`config.mk`:
```
export PLATFORM = asap7
export DESIGN_NAME = uart_rx
export DESIGN_NICKNAME = d
export VERILOG_FILES = /design/src/rtl/uart_rx.sv
export SDC_FILE = /design/constraint.sdc
export NUM_CORES = 1
export LEC_CHECK = 0
export BUFFER_PORTS_ARGS = -buffer_cell BUFx2_ASAP7_75t_R
export CAP_MARGIN = 20
export CORE_MARGIN = 1
export CORE_UTILIZATION = 25
export CORNER = TC
export CTS_CLUSTER_DIAMETER = 25
export DETAILED_ROUTE_END_ITERATION = 10
export PLACE_DENSITY_LB_ADDON = 0.2
export SYNTH_ARGS = -nofsm -noshare
export SYNTH_HDL_FRONTEND = slang
export SYNTH_SLANG_ARGS = --single-unit
export TNS_END_PERCENT = 5
```
`constraint.sdc`:
```
# times in ps, capacitances in fF
create_clock -name clk -period 625 [get_ports clk]
set_input_delay 62.5 -clock clk [delete_from_list [all_inputs] [get_ports clk]]
set_output_delay 62.5 -clock clk [all_outputs]
set_load 1 [all_outputs]
```
`src/rtl/uart_rx.sv`:
```
// Purpose     : 8N1 UART receiver with centre-of-bit sampling and a single valid/ready output register.
// Latency     : byte appears on data/data_valid CLKS_PER_BIT/2 + (DATA_BITS+1)*CLKS_PER_BIT + 1 cycles after start edge.
// Backpressure: one-entry holding register; a byte completing while it is still full is dropped and flagged on overrun.
//
// Ports:
//   clk         system clock, rising edge
//   rst_n       synchronous reset, active-low
//   rx          serial line, already synchronised to clk, idle high
//   data        received byte, stable while data_valid is high
//   data_valid  byte available, held until accepted
//   data_ready  consumer accepts byte on a clock edge where data_valid & data_ready
//   frame_err   one-cycle pulse: stop bit sampled low (frame discarded)
//   overrun     one-cycle pulse: byte completed while holding register full (byte dropped)
//   busy        receiver is anywhere but idle
module uart_rx #(
    parameter int CLKS_PER_BIT = 16,
    parameter int DATA_BITS    = 8
) (
    input  logic                 clk,
    input  logic                 rst_n,
    input  logic                 rx,
    output logic [DATA_BITS-1:0] data,
    output logic                 data_valid,
    input  logic                 data_ready,
    output logic                 frame_err,
    output logic                 overrun,
    output logic                 busy
);

    // Below four clocks per bit the half-bit offset collapses and the
    // centre sample is no longer meaningfully away from the edges.
    generate
        if (CLKS_PER_BIT < 4) begin : g_bad_clks_per_bit
            $error("uart_rx: CLKS_PER_BIT must be >= 4");
        end
    endgenerate

    localparam int H  = CLKS_PER_BIT / 2;
    localparam int CW = $clog2(CLKS_PER_BIT);
    localparam int IW = $clog2(DATA_BITS + 1);

    localparam logic [CW-1:0] CNT_HALF = CW'(H - 1);
    localparam logic [CW-1:0] CNT_LAST = CW'(CLKS_PER_BIT - 1);
    localparam logic [CW-1:0] CNT_ZERO = '0;
    localparam logic [CW-1:0] CNT_ONE  = CW'(1);
    localparam logic [IW-1:0] IDX_LAST = IW'(DATA_BITS - 1);
    localparam logic [IW-1:0] IDX_ZERO = '0;
    localparam logic [IW-1:0] IDX_ONE  = IW'(1);

    typedef enum logic [2:0] {
        S_IDLE  = 3'd0,
        S_START = 3'd1,
        S_DATA  = 3'd2,
        S_STOP  = 3'd3,
        S_BREAK = 3'd4
    } state_t;

    state_t               r_state;
    logic [CW-1:0]        r_cnt;
    logic [IW-1:0]        r_idx;
    logic [DATA_BITS-1:0] r_shift;
    logic [DATA_BITS-1:0] r_data;
    logic                 r_valid;
    logic                 r_ferr;
    logic                 r_ovr;
    logic                 r_busy;

    logic w_cnt_half;
    logic w_cnt_last;
    logic w_byte_done;
    logic w_accept;
    logic w_load;

    assign w_cnt_half  = (r_cnt == CNT_HALF);
    assign w_cnt_last  = (r_cnt == CNT_LAST);
    // A good stop bit completes the byte; r_shift already holds all payload bits.
    assign w_byte_done = (r_state == S_STOP) && w_cnt_last && rx;
    assign w_accept    = r_valid && data_ready;
    // The register can take the new byte if it is empty or being drained on this same edge.
    assign w_load      = w_byte_done && (!r_valid || data_ready);

    always_ff @(posedge clk) begin
        if (!rst_n) begin
            r_state <= S_IDLE;
            r_cnt   <= CNT_ZERO;
            r_idx   <= IDX_ZERO;
            r_shift <= '0;
            r_data  <= '0;
            r_valid <= 1'b0;
            r_ferr  <= 1'b0;
            r_ovr   <= 1'b0;
            r_busy  <= 1'b0;
        end else begin
            // Status flags are single-cycle pulses unless re-asserted below.
            r_ferr <= 1'b0;
            r_ovr  <= 1'b0;

            case (r_state)
                S_IDLE: begin
                    if (!rx) begin
                        r_state <= S_START;
                        r_cnt   <= CNT_ZERO;
                        r_busy  <= 1'b1;
                    end
                end

                S_START: begin
                    if (w_cnt_half) begin
                        if (!rx) begin
                            // Still low at mid start bit: a real frame.
                            r_state <= S_DATA;
                            r_cnt   <= CNT_ZERO;
                            r_idx   <= IDX_ZERO;
                        end else begin
                            // Line went back high: glitch, no output.
                            r_state <= S_IDLE;
                            r_cnt   <= CNT_ZERO;
                            r_busy  <= 1'b0;
                        end
                    end else begin
                        r_cnt <= r_cnt + CNT_ONE;
                    end
                end

                S_DATA: begin
                    if (w_cnt_last) begin
                        // LSB arrives first, so shift in from the top.
                        r_shift <= {rx, r_shift[DATA_BITS-1:1]};
                        r_cnt   <= CNT_ZERO;
                        if (r_idx == IDX_LAST) begin
                            r_state <= S_STOP;
                        end else begin
                            r_idx <= r_idx + IDX_ONE;
                        end
                    end else begin
                        r_cnt <= r_cnt + CNT_ONE;
                    end
                end

                S_STOP: begin
                    if (w_cnt_last) begin
                        r_cnt <= CNT_ZERO;
                        if (rx) begin
                            // Re-arm mid stop bit so a back-to-back start edge is not missed.
                            r_state <= S_IDLE;
                            r_busy  <= 1'b0;
                        end else begin
                            r_state <= S_BREAK;
                            r_ferr  <= 1'b1;
                        end
                    end else begin
                        r_cnt <= r_cnt + CNT_ONE;
                    end
                end

                S_BREAK: begin
                    // Wait for the line to return high so a held-low line
                    // cannot be mistaken for a stream of start bits.
                    if (rx) begin
                        r_state <= S_IDLE;
                        r_cnt   <= CNT_ZERO;
                        r_busy  <= 1'b0;
                    end
                end

                default: begin
                    r_state <= S_IDLE;
                    r_cnt   <= CNT_ZERO;
                    r_busy  <= 1'b0;
                end
            endcase

            // Holding register. A completing byte takes priority over a plain
            // handshake; a load on an accepting edge keeps data_valid high.
            if (w_load) begin
                r_data  <= r_shift;
                r_valid <= 1'b1;
            end else if (w_byte_done) begin
                r_ovr <= 1'b1;
            end else if (w_accept) begin
                r_valid <= 1'b0;
            end
        end
    end

    assign data       = r_data;
    assign data_valid = r_valid;
    assign frame_err  = r_ferr;
    assign overrun    = r_ovr;
    assign busy       = r_busy;

endmodule

```
==> results of run 1 <==
sequential cells by signal, indices dropped and copies added, names as in the netlist:
name	cells
overrun	1
r_idx	4
r_cnt	4
frame_err	1
busy	1
data_valid	1
r_state	3
data	8
r_shift	8
layout by cell type, fill, tap and decap left out:
master    netlist  routed
AND2x2          2       2
AND3x1          9       9
AND4x1         10      10
AND5x1          5       5
AO21x1          6       6
BUFx10          0       1
BUFx2           7      20
BUFx4f          0       1
DFFHQNx1       31      31
INVx1          35      35
INVx3           0       1
NAND2x1        18      18
NAND3x1         1       1
NOR2x1          6       6
NOR3x1          2       2
OA211x2        18      18
OA21x2         11      11
OAI21x1         2       2
OR2x2           1       1
OR3x1           6       6
OR4x1           2       2
OR5x1           1       1
XNOR2x2         1       1
Yosys cell counts (all sizes together) (2+ instances only):
cell type	count	area, µm²
INV	35	1.53
DFFHQN	31	9.04
NAND2	18	1.57
OA211	18	2.10
OA21	11	1.12
AND4	10	1.02
AND3	9	0.787
BUF	9	0.744
AO21	6	0.525
NOR2	6	0.525
OR3	6	0.525
AND5	5	0.583
AND2	2	0.175
NOR3	2	0.321
OAI21	2	0.233
OR4	2	0.204
how the worst max path moves through the flow:
stage / from / endpoint / slack, ps / cells after the start
2_1_floorplan: r_cnt[1]$_SDFFE_PN0P_ / data[5]$_SDFFE_PN0P_ / 351 / 6
3_3_place_gp: r_state[2]$_SDFFE_PN0P_ / r_idx[0]$_SDFFE_PN0P_ / 294 / 5
3_5_place_dp: r_state[2]$_SDFFE_PN0P_ / r_idx[2]$_SDFFE_PN0P_ / 291 / 5
4_1_cts: r_state[2]$_SDFFE_PN0P_ / r_idx[1]$_SDFFE_PN0P_ / 287 / 5
5_1_grt: r_state[2]$_SDFFE_PN0P_ / r_idx[1]$_SDFFE_PN0P_ / 276 / 5
6_report: r_state[2]$_SDFFE_PN0P_ / r_idx[1]$_SDFFE_PN0P_ / 288 / 5
stage by stage:
step	cell area, µm²	hold slack (ps)
6_report	24.6	35.1
5_1_grt	24.6	31.2
4_1_cts	24.6	33.2
3_5_place_dp	23.9	64.6
3_3_place_gp	23.9	64.1
2_1_floorplan	21.5	61.2
logic make-up (layout without fill, tap and decap cells):
kind of cell / after synthesis / count (layout) / synth area share (%)
simple gates: 63 / 63 / 28.2
buf+inv: 44 / 58 / 10.6
compound gates: 37 / 37 / 18.5
flops: 31 / 31 / 42.0
xor+xnor: 1 / 1 / 0.745
worst max-delay path, delay by kind of cell (launching register included):
kind          cells  cell delay, ps
flops             1              93
simple gates      5             231
metal layers:
layer / vias up / GRT usage, % / wire (µm)
M4: 12 / 1.71 / 29
M3: 55 / 5.96 / 151
M2: 763 / 8.55 / 162
M7: - / 0 / 0
M1: 624 / - / -
M6: 0 / 0 / 0
M5: 0 / 1.51 / 11
area by class of cell:
type	count	area, µm²
Tap cell	68	1.98
Multi-Input combinational cell	101	10.2
Clock buffer	7	0.685
Timing Repair Buffer	15	1.09
Sequential cell	31	9.04
Inverter	35	1.53
Clock inverter	1	0.0729
Fill cell	416	60.1
power groups by stage:
stage / Sequential (mW) / Combinational (mW) / Clock (mW)
after floorplan: 0.0672 / 0.0281 / 0
after global placement: 0.0701 / 0.0287 / 0
after detailed placement: 0.0700 / 0.0280 / 0
after CTS: 0.0673 / 0.0282 / 0.0409
after global routing: 0.0676 / 0.0298 / 0.0421
final: 0.0674 / 0.0281 / 0.0397
==> results.cfg, run 1 <==
[cells_and_area]
num_antenna_cells = 0
final_cells = 258
drive_gt1_share_pct = 29.5
area_growth_pct = 14.4
utilization_pct = 29.1
nets = 193

[worst_setup_path]
required_ps = 665
cp_common_cell = OR3x1
cp-end-kind = flip-flop
crit_path_cell_trace = NAND2x1 > OR3x1 > OR3x1 > AND4x1 > OR3x1
r2r-end = r_idx[1]$_SDFFE_PN0P_
start_kind = flip-flop
cpPeakStageDelay_ps = 93
slowest_stage = DFFHQNx1
crit_type = reg2reg
r2r-start = r_state[2]$_SDFFE_PN0P_
reg2reg_depth = 5
path_max_fanout = 18
arrival_ps = 377
rrSetupSlack_ps = 288

[pwr]
p_int_mw = 0.0945
peakVddDrop_mv = 1.33
power_density_nw_per_um2 = 5490
p_leak_nw = 21.9
power_frac_comb_pct = 20.8
p_total_mw = 0.135
p_sw_share_pct = 30.1
p_sw_mw = 0.0407
pwr-share-seq_pct = 49.8
pwr-share-clk_pct = 29.4

[cts]
cts.sinks = 31
cts_tree = built
cts_setup_buffers = 0
cts.repair.resized = 0
insertion_delay_ps = 51
path_clk_slew_ps = 32
clock_path_buffers = 2
cts_root_buffer = BUFx2
ctsHoldBuffers = 0
cts_htree_levels = 2
cts_made_buffers = 5

[die]
start_util_pct = 25.4
fp.dieW_um = 11.3
die_h_um = 11.3
die-area_um2 = 127
core_um2 = 84.8
core.rowCount = 34
ios = 16

[sta]
finalHoldViolations = 0
relSlewSlack_pct = 53.6
max_freq_ghz = 2.97
period_share_pct = 53.9
worst_pin_slew_ps = 148
finalSetupViolations = 0
fin_ws_ps = 288
rsz0062_at_grt = false
maxSlewViolCount = 0
totalNegativeSetupSlack_ps = 0
post-route-min-period_ps = 337
clock_skew_ps = 3.72

[logic_synthesis]
yosysSeqAreaShare_pct = 42.0
synth_ff_type = DFFHQNx1
synth_area_um2 = 21.5
async_flop_share_pct = 0
syn_area_per_cell_um2 = 0.122
synth_nets = 180
yosysUniqueCellTypes = 22
yosys_warnings = 1
syn-instance-count = 176
ys_ff_latch = 31

[placement]
place_worst_setup_slack_ps = 291
numPortBuffers = 15
gp_congestion = 0.489
dp_cells = 250
dp_hpwl_um = 243

[hold_path]
hp-start = data_ready
holdPathEnd = overrun$_SDFF_PP0_
hp-class = in2reg
hold_depth = 3

[run]
max_cap_viol_count = 0

[drt]
routed_wl_um = 356
drt_iter0_markers = 62
post_drt_wl_per_cell_um = 1.38
vias = 1454
viasPerCell = 5.64
ant_nets = 0
route.detailed.drc = 0
first_pass_iters = 3

[global_routing]
grt_start_max_net_pins = 36
grt_pass1_wl_um = 580
overflow = 0
grt_pass1_vias = 1311
track_usage_pct = 3.58

[run_status]
status = finished clean
Note: power is estimated with default switching activity, not from simulation.
==> inputs of run 2 (changes only) <==
==> constraint.sdc (replaced) <==
# times in ps, capacitances in fF
create_clock -name clk -period 280 [get_ports clk]
set_input_delay 28 -clock clk [delete_from_list [all_inputs] [get_ports clk]]
set_output_delay 28 -clock clk [all_outputs]
set_load 1 [all_outputs]
==> run 2 against run 1 <==
Compared with the run above:
- first-iteration DRC count fell by 50%
- via count rose by 4.2%
- highest routed layer unchanged
- final cell count rose by 3.5%
- maximum frequency rose by 27%
- global-route usage rose by 0.27 points
- worst hold slack got worse by 31 ps
- total power rose by 120%
- non-clock buffer count rose by 10
- core utilization rose by 1.1 points
- clock-buffer cell count did not move
- wire length rose by 3.7%
- clock power rose by 110%
==> results.cfg, run 2 (synthesis gave the netlist of run 1 again) <==
[cells_and_area]
design_area_um2 = 25.5
utilization_pct = 30.1
num_antenna_cells = 0
fillerInstances = 414
drive_gt1_share_pct = 32.7
area_growth_pct = 18.6
mostFrequentLayoutCells = INVx1 (35), DFFHQNx1 (31), BUFx2 (20)
final_cells = 267
nets = 203
final_common_cell = INVx1

[die]
ios = 16
core_um2 = 84.8
die-area_um2 = 127
fp.dieW_um = 11.3
start_util_pct = 25.4
core.rowCount = 34
die_h_um = 11.3

[cts]
cts.repair.resized = 0
cts_setup_buffers = 0
cts_root_buffer = BUFx2
insertion_delay_ps = 51
cts.sinks = 31
cts_made_buffers = 5
clock_path_buffers = 2
cts_htree_levels = 2
path_clk_slew_ps = 32
ctsHoldBuffers = 0
cts_tree = built

[placement]
dp_hpwl_um = 253
dpl_cell_area_um2 = 24.9
gp_congestion = 0.489
place_worst_setup_slack_ps = 16.8
dp_cells = 260
numPortBuffers = 15

[sta]
max_freq_ghz = 3.78
relSlewSlack_pct = 67.1
period_share_pct = 94.4
fin_ws_ps = 15.6
finalHoldViolations = 0
totalNegativeSetupSlack_ps = 0
worst_pin_slew_ps = 105
finalSetupViolations = 0
clock_skew_ps = 4.68
hold_ws_ps = 4.23
rsz0062_at_grt = false
maxSlewViolCount = 0
post-route-min-period_ps = 264

[pwr]
p_sw_mw = 0.0889
power_density_nw_per_um2 = 11900
pwr-share-seq_pct = 48.2
p_int_mw = 0.215
peakVddDrop_mv = 1.87
pwr-share-clk_pct = 27.8
power_frac_comb_pct = 24.0
p_leak_nw = 24.2
p_total_mw = 0.304
p_sw_share_pct = 29.3

[hold_path]
hp-class = in2reg

[drt]
viasPerCell = 5.67
post_drt_wl_per_cell_um = 1.38
routed_wl_um = 369
first_pass_iters = 2
ant_nets = 0
drt_iter0_markers = 31
vias = 1515
route.detailed.drc = 0

[worst_setup_path]
cp-end-kind = flip-flop
cpPeakStageDelay_ps = 71
path_max_fanout = 6
required_ps = 319
start_kind = flip-flop
crit_type = reg2reg
cp_common_cell = AND5x1
arrival_ps = 303
slowest_stage = DFFHQNx1
crit_path_cell_trace = OR4x1 > INVx1 > AND5x1 > AND5x1 > OR3x1

[global_routing]
grt_pass1_wl_um = 625
grt_pass1_vias = 1437
track_usage_pct = 3.85
overflow = 0
grt_start_max_net_pins = 36

[run_status]
status = finished clean

[run]
max_cap_viol_count = 0
==> run 2: critical path: cells and delay by family (launching register included) <==
family	cells	cell delay (ps)
flip-flops	1	71
AND/OR/NAND/NOR	4	163
buffers and inverters	1	18
==> run 2: area by class of cell <==
type                            count  area (µm²)  area share, %
Clock buffer                        7       0.685           2.68
Inverter                           35        1.53           5.99
Multi-Input combinational cell    101        10.2           40.0
Sequential cell                    31        9.04           35.4
Tap cell                           68        1.98           7.76
Timing Repair Buffer               25        2.08           8.16
==> run 2: path summary, 6_finish.rpt <==
path                    startpoint               endpoint  slack (ps)  depth (start not counted)
max reg2reg  r_cnt[1]$_SDFFE_PN0P_  r_idx[2]$_SDFFE_PN0P_          16                          5
min reg2reg  r_idx[3]$_SDFFE_PN0P_  r_idx[3]$_SDFFE_PN0P_          68                          2
max          r_cnt[1]$_SDFFE_PN0P_  r_idx[2]$_SDFFE_PN0P_          16                          5
min                     data_ready     overrun$_SDFF_PP0_           4                          3
==> run 2: power groups by stage <==
stage / sequential [mW] / combinational, mW / clock, mW
floorplan: 0.150 / 0.0627 / 0
global placement: 0.152 / 0.0742 / 0
detailed placement: 0.152 / 0.0730 / 0
CTS: 0.146 / 0.0734 / 0.0865
global route: 0.147 / 0.0771 / 0.0907
finish: 0.146 / 0.0730 / 0.0844
==> run 2: per-layer routing <==
metal	routed length [µm]	track usage, %	up-vias	share of wire (%)
M7	0	0	-	0
M2	168	8.82	812	46
M6	0	0	0	0
M3	164	6.87	53	44
M5	9	1.27	0	2.4
M4	26	2.00	7	7.0
M1	-	-	643	-
